$ cat src/rtl/fetch_stage_if.sv
// Instruction-memory bus between the fetch stage and the instruction memory.
// One request channel (valid/ready/addr) and one response channel
// (valid/data, no backpressure). The fetch stage uses the master modport,
// the memory (or its model) the slave modport.
interface fetch_stage_if #(
  parameter int XLEN = 32
);
  logic            imem_req_valid;
  logic            imem_req_ready;
  logic [XLEN-1:0] imem_req_addr;
  logic            imem_rsp_valid;
  logic [XLEN-1:0] imem_rsp_data;

  modport master (
    output imem_req_valid,
    output imem_req_addr,
    input  imem_req_ready,
    input  imem_rsp_valid,
    input  imem_rsp_data
  );

  modport slave (
    input  imem_req_valid,
    input  imem_req_addr,
    output imem_req_ready,
    output imem_rsp_valid,
    output imem_rsp_data
  );
endinterface

$ cat src/rtl/fetch_stage.sv
// IF stage of the 5-stage RV32I pipeline.
// Holds the PC, issues one instruction-memory request at a time and drives
// the IF/ID pipeline register. A response that lands while decode is stalled
// is parked in a 1-entry skid buffer. An EX redirect flushes IF/ID and the
// buffer and, if a request is still in flight, marks its response to be
// dropped (kill).
// Optional: define FETCH_PERF_CNT_EN to add redirect/stall cycle counters.
module fetch_stage #(
  parameter logic [31:0] RESET_PC = 32'h0000_0000,
  parameter int          XLEN     = 32
) (
  input  logic                 clk,
  input  logic                 rst_n,
  input  logic                 pc_en,
  input  logic                 modify_pc_ex,
  input  logic [XLEN-1:0]      pc_target_ex,
  fetch_stage_if.master        imem,
  output logic                 if_id_valid,
  output logic [XLEN-1:0]      if_id_pc,
  output logic [XLEN-1:0]      if_id_instr
`ifdef FETCH_PERF_CNT_EN
  ,
  output logic [31:0]          perf_redirect_cnt,
  output logic [31:0]          perf_stall_cnt
`endif
);

  localparam logic [XLEN-1:0] NOP_INSTR = 32'h0000_0013;
  localparam logic [XLEN-1:0] PC_STEP   = 32'd4;

  typedef enum logic {
    REQ  = 1'b0,
    WAIT = 1'b1
  } state_t;

  state_t          state_q, state_d;
  logic [XLEN-1:0] pc_q, pc_d;
  logic [XLEN-1:0] req_pc_q, req_pc_d;
  logic            kill_q, kill_d;
  logic            buf_valid_q, buf_valid_d;
  logic [XLEN-1:0] buf_pc_q, buf_pc_d;
  logic [XLEN-1:0] buf_instr_q, buf_instr_d;
  logic            ifid_valid_q, ifid_valid_d;
  logic [XLEN-1:0] ifid_pc_q, ifid_pc_d;
  logic [XLEN-1:0] ifid_instr_q, ifid_instr_d;

  logic            req_valid;
  logic            req_fire;
  logic            rsp_fire;
  logic            deliver;

  // Handshake qualifiers shared by the FSM, PC and IF/ID logic.
  always_comb begin
    req_valid = (state_q == REQ) && !buf_valid_q && !modify_pc_ex;
    req_fire  = req_valid && imem.imem_req_ready;
    rsp_fire  = (state_q == WAIT) && imem.imem_rsp_valid;
    // A response is only useful if it was not killed by an earlier redirect
    // and no redirect is arriving in the same cycle.
    deliver   = rsp_fire && !kill_q && !modify_pc_ex;
  end

  assign imem.imem_req_valid = req_valid;
  assign imem.imem_req_addr  = pc_q;

  // FSM next-state: REQ issues, WAIT holds until the single response returns.
  always_comb begin
    state_d  = state_q;
    kill_d   = kill_q;
    req_pc_d = req_pc_q;
    case (state_q)
      REQ: begin
        if (req_fire) begin
          state_d  = WAIT;
          req_pc_d = pc_q;
        end
      end
      WAIT: begin
        if (imem.imem_rsp_valid) begin
          // Response consumed (delivered or dropped); any kill is spent.
          state_d = REQ;
          kill_d  = 1'b0;
        end else if (modify_pc_ex) begin
          // In-flight request now fetches a wrong-path instruction.
          kill_d = 1'b1;
        end
      end
      default: begin
        state_d = REQ;
      end
    endcase
  end

  // Next PC: redirect wins, otherwise advance by one word on each accepted request.
  always_comb begin
    pc_d = pc_q;
    if (modify_pc_ex) begin
      pc_d = pc_target_ex;
    end else if (req_fire) begin
      pc_d = pc_q + PC_STEP;
    end
  end

  // IF/ID register and skid buffer: flush on redirect, drain/advance when
  // enabled, park a delivery in the buffer while stalled.
  always_comb begin
    buf_valid_d  = buf_valid_q;
    buf_pc_d     = buf_pc_q;
    buf_instr_d  = buf_instr_q;
    ifid_valid_d = ifid_valid_q;
    ifid_pc_d    = ifid_pc_q;
    ifid_instr_d = ifid_instr_q;
    if (modify_pc_ex) begin
      ifid_valid_d = 1'b0;
      buf_valid_d  = 1'b0;
    end else if (pc_en) begin
      if (buf_valid_q) begin
        ifid_valid_d = 1'b1;
        ifid_pc_d    = buf_pc_q;
        ifid_instr_d = buf_instr_q;
        buf_valid_d  = 1'b0;
      end else if (deliver) begin
        ifid_valid_d = 1'b1;
        ifid_pc_d    = req_pc_q;
        ifid_instr_d = imem.imem_rsp_data;
      end else begin
        ifid_valid_d = 1'b0;
      end
    end else if (deliver) begin
      // Requests are blocked while the buffer is full, so it is empty here.
      buf_valid_d = 1'b1;
      buf_pc_d    = req_pc_q;
      buf_instr_d = imem.imem_rsp_data;
    end
  end

  // State and datapath registers.
  always_ff @(posedge clk or negedge rst_n) begin
    if (!rst_n) begin
      state_q      <= REQ;
      pc_q         <= RESET_PC;
      req_pc_q     <= '0;
      kill_q       <= 1'b0;
      buf_valid_q  <= 1'b0;
      buf_pc_q     <= '0;
      buf_instr_q  <= NOP_INSTR;
      ifid_valid_q <= 1'b0;
      ifid_pc_q    <= '0;
      ifid_instr_q <= NOP_INSTR;
    end else begin
      state_q      <= state_d;
      pc_q         <= pc_d;
      req_pc_q     <= req_pc_d;
      kill_q       <= kill_d;
      buf_valid_q  <= buf_valid_d;
      buf_pc_q     <= buf_pc_d;
      buf_instr_q  <= buf_instr_d;
      ifid_valid_q <= ifid_valid_d;
      ifid_pc_q    <= ifid_pc_d;
      ifid_instr_q <= ifid_instr_d;
    end
  end

  assign if_id_valid = ifid_valid_q;
  assign if_id_pc    = ifid_pc_q;
  assign if_id_instr = ifid_instr_q;

`ifdef FETCH_PERF_CNT_EN
  logic [31:0] redir_cnt_q, redir_cnt_d;
  logic [31:0] stall_cnt_q, stall_cnt_d;

  // Cycle counters; a redirect cycle is never also counted as a stall.
  always_comb begin
    redir_cnt_d = redir_cnt_q;
    stall_cnt_d = stall_cnt_q;
    if (modify_pc_ex) begin
      redir_cnt_d = redir_cnt_q + 32'd1;
    end else if (!pc_en) begin
      stall_cnt_d = stall_cnt_q + 32'd1;
    end
  end

  // Counter registers, wrapping naturally at 2^32.
  always_ff @(posedge clk or negedge rst_n) begin
    if (!rst_n) begin
      redir_cnt_q <= '0;
      stall_cnt_q <= '0;
    end else begin
      redir_cnt_q <= redir_cnt_d;
      stall_cnt_q <= stall_cnt_d;
    end
  end

  assign perf_redirect_cnt = redir_cnt_q;
  assign perf_stall_cnt    = stall_cnt_q;
`endif

endmodule
$ cat src/flat_wrapper.sv
// flat-port wrapper written by rule: the top's interface ports become plain ports
module fetch_stage_flat 
#(
  parameter logic [31:0] RESET_PC = 32'h0000_0000,
  parameter int          XLEN     = 32
)
  (clk, rst_n, pc_en, modify_pc_ex, pc_target_ex, if_id_valid, if_id_pc, if_id_instr, imem_imem_req_valid, imem_imem_req_addr, imem_imem_req_ready, imem_imem_rsp_valid, imem_imem_rsp_data);
  fetch_stage_if #(.XLEN(XLEN)) imem_i ();
  input  logic clk;
  input  logic rst_n;
  input  logic pc_en;
  input  logic modify_pc_ex;
  input  logic [XLEN-1:0] pc_target_ex;
  output logic if_id_valid;
  output logic [XLEN-1:0] if_id_pc;
  output logic [XLEN-1:0] if_id_instr;
  output wire logic [$bits(imem_i.imem_req_valid)-1:0] imem_imem_req_valid;
  output wire logic [$bits(imem_i.imem_req_addr)-1:0] imem_imem_req_addr;
  input wire logic [$bits(imem_i.imem_req_ready)-1:0] imem_imem_req_ready;
  input wire logic [$bits(imem_i.imem_rsp_valid)-1:0] imem_imem_rsp_valid;
  input wire logic [$bits(imem_i.imem_rsp_data)-1:0] imem_imem_rsp_data;
  assign imem_imem_req_valid = imem_i.imem_req_valid;
  assign imem_imem_req_addr = imem_i.imem_req_addr;
  assign imem_i.imem_req_ready = imem_imem_req_ready;
  assign imem_i.imem_rsp_valid = imem_imem_rsp_valid;
  assign imem_i.imem_rsp_data = imem_imem_rsp_data;
  fetch_stage #(.RESET_PC(RESET_PC), .XLEN(XLEN)) u_core (.clk(clk), .rst_n(rst_n), .pc_en(pc_en), .modify_pc_ex(modify_pc_ex), .pc_target_ex(pc_target_ex), .imem(imem_i), .if_id_valid(if_id_valid), .if_id_pc(if_id_pc), .if_id_instr(if_id_instr));
endmodule
$ cat config.mk
export PLATFORM = asap7
export DESIGN_NAME = fetch_stage_flat
export DESIGN_NICKNAME = d
export VERILOG_FILES = /design/src/rtl/fetch_stage_if.sv /design/src/rtl/fetch_stage.sv /design/src/flat_wrapper.sv
export SDC_FILE = /design/constraint.sdc
export NUM_CORES = 1
export LEC_CHECK = 0
export ABC_AREA = 1
export BUFFER_PORTS_ARGS = -buffer_cell BUFx2_ASAP7_75t_R
export CAP_MARGIN = 10
export CELL_PAD_IN_SITES_DETAIL_PLACEMENT = 1
export CELL_PAD_IN_SITES_GLOBAL_PLACEMENT = 1
export CORE_ASPECT_RATIO = 0.9
export CORE_UTILIZATION = 39
export CORNER = BC
export DETAILED_ROUTE_END_ITERATION = 12
export PLACE_DENSITY_LB_ADDON = 0.1
export RECOVER_POWER = 25
export SYNTH_ARGS = -nofsm -noshare
export SYNTH_HDL_FRONTEND = slang
export SYNTH_SLANG_ARGS = --single-unit
$ cat constraint.sdc
# times in ps, capacitances in fF
create_clock -name clk -period 200 [get_ports clk]
set_input_delay 10 -clock clk [delete_from_list [all_inputs] [get_ports clk]]
set_output_delay 10 -clock clk [all_outputs]
set_load 10 [all_outputs]
==> impl_results.md, run 1 <==
* Pleak at 0.101 uW
* DRT Pass-1 Iters at 3
* Synth cell types at 27
* Fin crit period at 219 ps
* Design area at 203 um2
* R2R setup slack at -19 ps
* Final worst slack at -18.7 ps
* Fin crit share at 109%
* Placement Cell Area at 177 um2
* Die Span Y at 20.7 um
* Clk slew on worst S/H paths at 16 ps
* TritonCTS clock tree: done
* Comb pwr share at 45.1%
* CTS Root Cell: BUFx4
* Max Cap Violations at 0
* Failing checks: negative setup slack
* Full die area at 473 um2
* FMAX at 4.57 GHz
* Vias at 11500
* Worst setup path class: reg -> reg
* GRT Util Overall at 9.16%
* Most frequent cells in the layout: BUFx2 (429), NOR2x1 (202), DFFASRHQNx1 (196), TIEHIx1 (196), AO21x1 (166)
* CP required at 258 ps
* Nets at 1797
* Maximum clock path buffer count at 2
* Outcome: complete, but fails checks
* Finished Core Util at 52.6%
* Crit Path Max Fanout at 102
* Avg WL per Cell at 1.90 um
* Hold Vio Cnt, Final at 0
* Seq pwr share at 38.2%
* Post-route setup TNS at -227 ps
* Clock power frac at 16.7%
* # fillers at 2827
* Grt ovf at 0
* Number of nets still failing antenna checks after routing at 0
* Area growth syn-to-layout at 33.7%
* Rel. slew slack at 34.3%
* Final hold slack at 2.70 ps
* Worst-Skew Late Latency at 65 ps
* Compound-Gate Fraction of Synth Area at 19.8%
* Tot Pwr at 7060 uW
* H-tree levels at 4
* Cells after Synth at 1091
* Top cell type's share of synthesized area at 48.9%
* Port Buffer Count at 167
* Ant diodes at 0
* Core area at 386 um2
* Largest family of logic cells by synthesized area: simple AND/OR/NAND/NOR gates
* Crit. End Element: register
* Mapped Area at 152 um2
* Switching power at 2900 uW
* Register area share after synthesis at 48.9%
* Worst setup SP type: register
* Vias per Instance at 6.11
* Initial Util at 39.3%
* Global-route wire length before repair at 5660 um
* M4 Use GR at 2.36%
* Leading area contributor after synthesis: DFFASRHQNx1
* Worst endpoint data arrival time at 277 ps
* Final Max Slew Viols at 0
* Share of layout cells above drive strength 1 at 37.1%
* Post-synthesis adder-cell area fraction at 0%
* # rows at 69
* RSZ-0062 raised after global routing: yes
* Vias in the first global route at 11000
* Cell Int Power at 4160 uW
* Drt first-iter violations at 217
* Post-synthesis register bit count at 196
* XOR/XNOR Fraction of Synth Area at 1.27%
* Routed WL at 3570 um
* DP HPWL at 2380 um
* Most common cell after layout, fill and taps aside: BUFx2
* Final setup vio count at 20
* M3 global-route usage at 18.3%
* Synth top area cells: DFFASRHQNx1 (49%), NOR2x1 (12%), AO21x1 (9.6%)
* Worst Skew at 4.65 ps
* Maximum vdd ir drop at 10300 uV
* Routability Congestion at 0.538
* Mean Syn Cell Area at 0.139 um2
* Num CTS Buffers at 17
* Die width at 22.8 um
* M2 Use GR at 22.4%
* Top Usage Layer GRT: M2
* Simple-gate share of the synthesized area at 22.5%
* Worst-margin pin slew at 210 ps
* Pwr/cell area at 34800 nW/um2
* Synth warnings at 1
* Worst Hold Class: in -> reg
* Largest net degree at the start of global routing at 103
* DR DRC count at 0
* TritonCTS Sinks at 196
* Num ports at 168
* Sw Ratio at 41.1%
## synthesized netlist by cell type, drive strengths merged
library cell and instances:
OR2 2, AND2 26, NAND3 6, BUF 59
NOR2 206, NAND2 128, OAI21 42, INV 142
AO21 166, NOR3 6, AND3 1, OA21 69
DFFASRHQN 196, AOI21 12, AOI22 15, TIEHI 1
XOR2 12, OR4 2
## registers in the layout (all words and copies together), names as in the netlist
register / cells
u_core.if_id_instr: 32
u_core.if_id_valid: 1
u_core.state_q: 1
u_core.buf_instr_q: 32
u_core.if_id_pc: 32
u_core.buf_valid_q: 1
u_core.buf_pc_q: 32
u_core.req_pc_q: 32
u_core.kill_q: 1
u_core.imem.imem_req_addr: 32
## routing by layer
layer / up-vias / wire length [um]
M2: 6441 / 1550
M3: 428 / 1730
M7: - / 0
M6: 0 / 0
M5: 0 / 76
M1: 4491 / -
M4: 103 / 205
## power groups by stage
stage | clock network (uW) | registers, uW | logic (uW)
floorplan | 0 | 2680 | 2410
global placement | 0 | 2720 | 2940
detailed placement | 0 | 2730 | 2950
CTS | 1200 | 2700 | 3190
global route | 1240 | 2730 | 3310
finish | 1180 | 2700 | 3190
## worst paths after layout
| check | startpoint | end | depth (start not counted) |
|---|---|---|---|
| min | pc_target_ex[10] | u_core.imem.imem_req_addr[10] | 7 |
| min in group asynchronous | rst_n | u_core.buf_instr_q[29] | 5 |
| max in group asynchronous | rst_n | u_core.buf_pc_q[30] | 6 |
| max reg2reg | u_core.buf_valid_q | u_core.if_id_instr[2] | 5 |
| min reg2reg | u_core.req_pc_q[27] | u_core.buf_pc_q[27] | 2 |
| max | u_core.buf_valid_q | u_core.if_id_instr[2] | 5 |
## final cells by class
cell class / instances / area [um2] / share of cell area [%]
Sequential cell: 196 / 74.3 / 36.6
Multi-Input combinational cell: 693 / 66.5 / 32.7
Timing Repair Buffer: 481 / 38.2 / 18.8
Tie cell: 196 / 8.57 / 4.22
Inverter: 142 / 6.56 / 3.23
Clock buffer: 23 / 4.43 / 2.18
Tap cell: 138 / 4.02 / 1.98
Clock inverter: 7 / 0.554 / 0.273
## cells by family after synthesis
family | after synthesis
flip-flops | 196
XOR/XNOR | 12
AO/OA/AOI/OAI | 304
other | 1
buffers and inverters | 201
AND/OR/NAND/NOR | 377
## worst max-delay path: stages (launching register included)
cell,delay [ps]
DFFASRHQNx1,44
BUFx3,19
BUFx24,22
NOR2x1,27
AO21x1,20
AO21x1,15
## per-stage QoR
step / instances / worst slack, ps
after global placement: 1568 / 11.5
final: 1876 / -18.7
after CTS: 1870 / 1.36
after floorplan: 1286 / 4.04
after detailed placement: 1568 / 7.81
after global routing: 1876 / -23.7
## timing repair
| item | in CTS | in global routing |
|---|---|---|
| endpoints found under the setup margin | 1 | 75 |
| gates resized for setup | 1 | 22 |
| hold buffers | 271 | 0 |
| pin swaps | 0 | 2 |
| endpoints found under the hold margin | 198 | 0 |
| setup buffers | 1 | 5 |
| gates cloned | 0 | 1 |
Power figures use the tool's default switching activity.
==> inputs of run 2 (changes only) <==
--- a/config.mk
+++ b/config.mk
@@ -5,12 +5,12 @@
 export SDC_FILE = /design/constraint.sdc
 export NUM_CORES = 1
 export LEC_CHECK = 0
-export ABC_AREA = 1
 export BUFFER_PORTS_ARGS = -buffer_cell BUFx2_ASAP7_75t_R
 export CAP_MARGIN = 10
 export CELL_PAD_IN_SITES_DETAIL_PLACEMENT = 1
 export CELL_PAD_IN_SITES_GLOBAL_PLACEMENT = 1
 export CORE_ASPECT_RATIO = 0.9
+export CORE_MARGIN = 0.5
 export CORE_UTILIZATION = 39
 export CORNER = BC
 export DETAILED_ROUTE_END_ITERATION = 12
==> run 2 against run 1 <==
Against the previous run: critical path depth is 1 higher; sequential power is 4% lower; critical path type unchanged; fmax is 5.5% higher; area after synthesis is 7.9% lower; synthesized cell count is 13% lower; the flow still finishes with violations (negative setup slack); sequential share of layout area is 1.4 points higher; combinational power is 13% lower; utilization is 2.5 points higher; total power is 6.8% lower.
==> impl_results.md, run 2 <==
* TritonCTS Sinks at 196 (unchanged)
* Worst setup path class: reg -> reg (unchanged)
* Outcome: complete, but fails checks (unchanged)
* Crit. End Element: register (unchanged)
* Number of nets still failing antenna checks after routing at 0 (unchanged)
* Fin crit share at 104% (was 109%)
* Max incr delay on CP at 45 ps (was 44 ps)
* Routability Congestion at 0.554 (was 0.538)
* Share of layout cells above drive strength 1 at 44.5% (was 37.1%)
* Wire length on M3 at 1760 um (was 1730 um)
* Compound-Gate Fraction of Synth Area at 23.0% (was 19.8%)
* DR DRC count at 0 (unchanged)
* Worst path most repeated cell: OR4x1 (was AO21x1)
* Pwr/cell area at 33700 nW/um2 (was 34800 nW/um2)
* RSZ-0062 raised after global routing: yes (unchanged)
* Worst-Skew Late Latency at 65 ps (about the same)
* Largest family of logic cells by synthesized area: compound AO/OA/AOI/OAI gates (was simple AND/OR/NAND/NOR gates)
* Max Cap Violations at 0 (unchanged)
* Avg WL per Cell at 2.09 um (was 1.90 um)
* Largest net degree at the start of global routing at 65 (was 103)
* Worst Skew at 4.43 ps (was 4.65 ps)
* Fin crit period at 207 ps (was 219 ps)
* Slowest-stage cell, CP: DFFASRHQNx1 (unchanged)
* CP required at 259 ps (was 258 ps)
* Most common cell after layout, fill and taps aside: BUFx2 (unchanged)
* Worst setup SP type: register (unchanged)
* Maximum clock path buffer count at 2 (unchanged)
* Async set-reset flop share out of synthesis at 100% (unchanged)
* GRT Util Overall at 11.2% (was 9.16%)
* Final setup vio count at 7 (was 20)
* TritonCTS clock tree: done (unchanged)
* DRT Pass-1 Iters at 4 (was 3)
* Non-filler instance count after layout at 1767 (was 1876)
* Most numerous cell in the Yosys netlist: DFFASRHQNx1 (was NOR2x1)
* Final worst slack at -7.18 ps (was -18.7 ps)
* FMAX at 4.83 GHz (was 4.57 GHz)
* # fillers at 2588 (was 2827)
* Vias at 11600 (was 11500)
* H-tree levels at 4 (unchanged)
* Cells after Synth at 949 (was 1091)
* Full die area at 398 um2 (was 473 um2)
* Top cell type's share of synthesized area at 53.1% (was 48.9%)
* Simple-gate share of the synthesized area at 15.3% (was 22.5%)
* Routed M2 length at 1550 um (about the same)
* Vias in the first global route at 10900 (was 11000)
* # rows at 66 (was 69)
* Hold Vio Cnt, Final at 0 (unchanged)
* Die Span Y at 19.0 um (was 20.7 um)
* Pleak at 0.103 uW (was 0.101 uW)
* Ys flop type: DFFASRHQNx1 (unchanged)
* Rel. slew slack at 57.6% (was 34.3%)
* Clk slew on worst S/H paths at 16 ps (about the same)
* Worst-margin pin slew at 136 ps (was 210 ps)
* Register area share after synthesis at 53.1% (was 48.9%)
* Post-synthesis adder-cell area fraction at 0% (unchanged)
* Grt ovf at 0 (unchanged)
* CTS Root Cell: BUFx4 (unchanged)
* Maximum vdd ir drop at 11600 uV (was 10300 uV)
* XOR/XNOR Fraction of Synth Area at 0.344% (was 1.27%)
* Global-route wire length before repair at 5700 um (was 5660 um)
* Top cell family by delay on the critical path: simple AND/OR/NAND/NOR gates (was flip-flops)
* Final Max Slew Viols at 0 (unchanged)
* Synth top area cells: DFFASRHQNx1 (53%), NAND2x1 (7.7%), AO21x1 (6.2%) (was DFFASRHQNx1 (49%), NOR2x1 (12%), AO21x1 (9.6%))
* Worst endpoint data arrival time at 266 ps (was 277 ps)
* Failing checks: negative setup slack (unchanged)
* Inst Count DP at 1460 (was 1568)
* Nets at 1693 (was 1797)
* Port Buffer Count at 167 (unchanged)
* Crit Path Max Fanout at 8 (was 102)
* Die width at 21.0 um (was 22.8 um)
* Routed WL at 3690 um (was 3570 um)
* Tot Pwr at 6590 uW (was 7060 uW)
* Num CTS Buffers at 17 (unchanged)
* Area growth syn-to-layout at 39.8% (was 33.7%)
* Ant diodes at 0 (unchanged)
* Post-synthesis register bit count at 196 (unchanged)
* Mapped Area at 140 um2 (was 152 um2)
* Synth cell types at 35 (was 27)
* Num ports at 168 (unchanged)
* M4 WL at 315 um (was 205 um)
* DP HPWL at 2330 um (was 2380 um)
* Synth warnings at 1 (unchanged)
* Vias per Instance at 6.56 (was 6.11)
* Most frequent cells in the layout: BUFx2 (433), DFFASRHQNx1 (196), TIEHIx1 (196), INVx1 (144), NAND2x1 (120) (was BUFx2 (429), NOR2x1 (202), DFFASRHQNx1 (196), TIEHIx1 (196), AO21x1 (166))
* Synth cell count leaders: DFFASRHQNx1 (196), INVx1 (145), NAND2x1 (124), AO21x1 (99), OA211x2 (66) (was NOR2x1 (203), DFFASRHQNx1 (196), AO21x1 (166), INVx1 (128), NAND2x1 (127))
* Initial Util at 39.4% (was 39.3%)
* Mean Syn Cell Area at 0.148 um2 (was 0.139 um2)
* Worst-path cell chain: OR4x1 -> OR4x2 -> BUFx6f -> OR4x1 -> AO21x1 -> AO221x1 (was BUFx3 -> BUFx24 -> NOR2x1 -> AO21x1 -> AO21x1)
* Worst Hold Class: in -> reg (unchanged)
* Drt first-iter violations at 266 (was 217)
* WP buf/inv at 1 (was 2)
* Core area at 355 um2 (was 386 um2)
* Final hold slack at 3.58 ps (was 2.70 ps)
* Leading area contributor after synthesis: DFFASRHQNx1 (unchanged)
==> run 2: worst min-delay path, delay by kind of cell <==
kind | cells | cell delay [ps]
AOI/OAI and AO/OA | 1 | 6
buffers and inverters | 4 | 46
and+or+nand+nor | 1 | 19
==> run 2: layout make-up <==
cell class / instances / area [um2] / area share (%)
tie: 196 / 8.57 / 4.38
clock buffer: 26 / 4.91 / 2.51
multi-input combinational: 539 / 55.3 / 28.3
clock inverter: 5 / 0.423 / 0.216
sequential: 196 / 74.3 / 38.0
tap: 132 / 3.85 / 1.97
inverter: 146 / 6.42 / 3.28
timing repair buffer: 527 / 41.9 / 21.4
==> run 2: final timing paths <==
check | startpoint | to | slack (ps) | cells after the start
min | imem_imem_req_ready | u_core.req_pc_q[19] | 4 | 6
max | u_core.imem.imem_req_addr[8] | u_core.imem.imem_req_addr[24] | -7 | 6
min reg2reg | u_core.if_id_instr[8] | u_core.if_id_instr[8] | 39 | 1
max in group asynchronous | rst_n | u_core.if_id_instr[1] | 109 | 5
min in group asynchronous | rst_n | u_core.buf_pc_q[24] | 14 | 5
max reg2reg | u_core.imem.imem_req_addr[8] | u_core.imem.imem_req_addr[24] | -7 | 6
==> run 2: cell families after synthesis <==
logic type,Yosys count
compound gates,302
simple gates,234
buf+inv,213
flops,196
xor+xnor,3
other cells,1
==> run 2: per-stage QoR <==
step                area, um2  setup TNS, ps  worst slack [ps]  util, %
global placement          168          -5.34             -2.06     47.4
finish                    196          -28.6             -7.18     55.1
CTS                       194          -31.7             -4.59     54.5
floorplan                 149          -69.6             -11.4        -
detailed placement        168          -9.72             -3.21     47.4
global route              196          -99.3             -14.8     55.1
==> run 2: timing repair <==
action,CTS,global route
pin swaps,6,19
endpoints found under the setup margin,23,100
hold buffers,254,1
endpoints found under the hold margin,182,1
setup buffers,10,7
gates resized for setup,10,25
cloned,3,2
==> run 2: report_power, final <==
part	leakage [uW]	internal (uW)	switching (uW)
sequential	0.0235	2220	370
clock	0.00490	689	538
combinational	0.0746	1070	1690
==> run 2: per-layer routing <==
layer | up-vias | part of all wire (%) | global-route usage (%)
M4 | 113 | 8.5 | 2.77
M1 | 4304 | - | -
M3 | 594 | 48 | 21.3
M6 | 0 | 0 | 0
M5 | 0 | 1.8 | 1.85
M2 | 6586 | 42 | 29.5
M7 | - | 0 | 0
==> inputs of run 3 (changes only) <==
--- a/config.mk
+++ b/config.mk
@@ -15,7 +15,6 @@
 export CORNER = BC
 export DETAILED_ROUTE_END_ITERATION = 12
 export PLACE_DENSITY_LB_ADDON = 0.1
-export RECOVER_POWER = 25
 export SYNTH_ARGS = -nofsm -noshare
 export SYNTH_HDL_FRONTEND = slang
 export SYNTH_SLANG_ARGS = --single-unit
==> run 3 against run 2 <==
Against the previous run: utilization grew 0.082 points; routed wire length is essentially flat; global-route usage unchanged; register-to-register slack is essentially flat; highest routed layer unchanged; fmax is essentially flat; worst setup slack hardly changed; the flow still finishes with violations (negative setup slack); non-clock buffer count unchanged; clock skew about the same; cell area up 0.15%; worst hold slack better by 0.90 ps; largest cell class unchanged; sequential power about the same.
==> impl_results.md, run 3 (synthesized netlist as in run 2, its figures left out) <==
* Routed WL at 3690 um (about the same)
* Rel. slew slack at 62.5% (was 57.6%)
* Hold path startpoint: imem_imem_req_ready (unchanged)
* Largest net degree at the start of global routing at 65 (unchanged)
* FMAX at 4.83 GHz (about the same)
* FF-to-FF End: u_core.imem.imem_req_addr[24] (unchanged)
* Crit. End Element: register (unchanged)
* DR DRC count at 0 (unchanged)
* Worst setup SP type: register (unchanged)
* RR Startpoint: u_core.imem.imem_req_addr[8] (unchanged)
* Worst-margin pin slew at 120 ps (was 136 ps)
* Area growth syn-to-layout at 40.0% (was 39.8%)
* TritonCTS clock tree: done (unchanged)
* Placement Cell Area at 168 um2 (unchanged)
* Num CTS Buffers at 17 (unchanged)
* Finished Core Util at 55.2% (was 55.1%)
* Worst-Skew Late Latency at 65 ps (about the same)
* Core area at 355 um2 (unchanged)
* Share of layout cells above drive strength 1 at 44.5% (unchanged)
* Die Span Y at 19.0 um (unchanged)
* H-tree levels at 4 (unchanged)
* Fin crit period at 207 ps (about the same)
* Clk slew on worst S/H paths at 15 ps (was 16 ps)
* Die width at 21.0 um (unchanged)
* Register area at 74.3 um2 (unchanged)
* Final setup vio count at 8 (was 7)
* Cell Int Power at 3990 uW (about the same)
* Grt ovf at 0 (unchanged)
* Worst Hold Class: in -> reg (unchanged)
* Num ports at 168 (unchanged)
* Final Max Slew Viols at 0 (unchanged)
* Seq pwr share at 39.4% (about the same)
* Ant diodes at 0 (unchanged)
* Global-route wire length before repair at 5700 um (unchanged)
* Design area at 196 um2 (about the same)
* Pleak at 0.103 uW (about the same)
* CTS Root Cell: BUFx4 (unchanged)
* Reg2Reg Depth at 6 (unchanged)
* Vias at 11600 (about the same)
* Worst path most repeated cell: OR4x1 (unchanged)
* Worst-path cell chain: OR4x1 -> OR4x2 -> BUFx6f -> OR4x1 -> AO21x1 -> AO221x1 (unchanged)
* GRT Util Overall at 11.2% (unchanged)
* Routability Congestion at 0.554 (unchanged)
* Vias per Instance at 6.57 (was 6.56)
* TritonCTS Sinks at 196 (unchanged)
* Fin crit share at 104% (about the same)
* DP HPWL at 2330 um (unchanged)
* Switching power at 2600 uW (about the same)
* Crit Path Max Fanout at 8 (unchanged)
* Pre-CTS setup slack at -3.21 ps (unchanged)
* Most frequent cells in the layout: BUFx2 (422), DFFASRHQNx1 (196), TIEHIx1 (196), INVx1 (144), NAND2x1 (120) (was BUFx2 (433), DFFASRHQNx1 (196), TIEHIx1 (196), INVx1 (144), NAND2x1 (120))
* Maximum clock path buffer count at 2 (unchanged)
* Number of nets still failing antenna checks after routing at 0 (unchanged)
* Final worst slack at -7.20 ps (was -7.18 ps)
* Hold Path End: u_core.req_pc_q[19] (unchanged)
* Tot Pwr at 6590 uW (about the same)
* Worst endpoint data arrival time at 266 ps (about the same)
* Comb pwr share at 42.0% (about the same)
* Clock power frac at 18.6% (about the same)
* Initial Util at 39.4% (unchanged)
* Worst Skew at 4.41 ps (was 4.43 ps)
* Outcome: complete, but fails checks (unchanged)
* Min-Delay Path Depth at 6 (unchanged)
* Crit path from: u_core.imem.imem_req_addr[8] (unchanged)
* Port Buffer Count at 167 (unchanged)
* Avg WL per Cell at 2.09 um (about the same)
* Max Cap Violations at 0 (unchanged)
* Drt first-iter violations at 268 (was 266)
* RSZ-0062 raised after global routing: yes (unchanged)
* Max incr delay on CP at 45 ps (about the same)
* Sw Ratio at 39.5% (about the same)
* DRT Pass-1 Iters at 4 (unchanged)
* # rows at 66 (unchanged)
* Failing checks: negative setup slack (unchanged)
* Maximum vdd ir drop at 11600 uV (about the same)
* Slowest-stage cell, CP: DFFASRHQNx1 (unchanged)
* Pwr/cell area at 33600 nW/um2 (was 33700 nW/um2)
* Full die area at 398 um2 (unchanged)
* Worst setup path class: reg -> reg (unchanged)
* Hold Vio Cnt, Final at 0 (unchanged)
* Nets at 1693 (unchanged)
* CP required at 259 ps (about the same)
* # fillers at 2582 (was 2588)
* Multi-input logic area at 55.3 um2 (unchanged)
* R2R setup slack at -7 ps (about the same)
* Vias in the first global route at 10900 (unchanged)
* Most common cell after layout, fill and taps aside: BUFx2 (unchanged)
[run 3: changes by cell type in the layout (fill, tap and decap cells not counted)]
cell and change:
BUFx2 -11, BUFx3 +8, BUFx6f +2, BUFx4 +1
[run 3: layer usage]
metal / GRT usage [%] / vias to the layer above / wire length, um
M7: 0 / - / 0
M6: 0 / 0 / 0
M5: 1.85 / 0 / 67
M4: 2.77 / 113 / 312
M3: 21.3 / 607 / 1760
M2: 29.5 / 6587 / 1550
M1: - / 4304 / -
[run 3: how the worst max path moves through the flow]
| stage | slack, ps | cells past startpoint | to |
|---|---|---|---|
| final | -7 | 6 | u_core.imem.imem_req_addr[24] |
| after global routing | -15 | 6 | u_core.imem.imem_req_addr[24] |
| after CTS | -5 | 6 | u_core.imem.imem_req_addr[24] |
| after detailed placement | -3 | 6 | u_core.imem.imem_req_addr[20] |
| after global placement | -2 | 6 | u_core.imem.imem_req_addr[20] |
| after floorplan | -11 | 7 | u_core.imem.imem_req_addr[25] |
[run 3: final cells by class]
class	count	area share, %
flip-flops and latches	196	37.9
inverters	146	3.27
repair buffers	527	21.5
clock buffers	26	2.51
multi-input cells	539	28.2
clock inverters	5	0.216
tie cells	196	4.37
well taps	132	1.96
[run 3: what timing repair did]
item                                    in CTS  in global routing
setup buffers                               10                  7
cloned                                       3                  2
endpoints found under the hold margin      182                  1
hold buffers                               254                  1
pin swaps                                    6                 19
endpoints found under the setup margin      23                100
resized for setup                           10                 25
[run 3: power by group through the flow]
stage          clock network (uW)  logic, uW  registers [uW]
4_1_cts                      1250       2750            2590
3_3_place_gp                    0       2510            2610
3_5_place_dp                    0       2530            2620
5_1_grt                      1290       2870            2620
2_1_floorplan                   0       1980            2590
6_report                     1230       2770            2590
[run 3: per-stage QoR]
step | cells | hold WS, ps | TNS [ps]
floorplan | 1144 | -15.8 | -69.6
detailed placement | 1460 | 25.5 | -9.72
finish | 1767 | 4.48 | -28.8
global route | 1767 | -0.431 | -99.3
global placement | 1460 | 26.5 | -5.34
CTS | 1758 | 1.02 | -31.7
[run 3: critical path: cells and delay by family, from the launching register on]
family,cells,cell delay [ps]
flip-flops,1,45
AND/OR/NAND/NOR,3,99
AO/OA/AOI/OAI,2,37
buffers and inverters,1,19
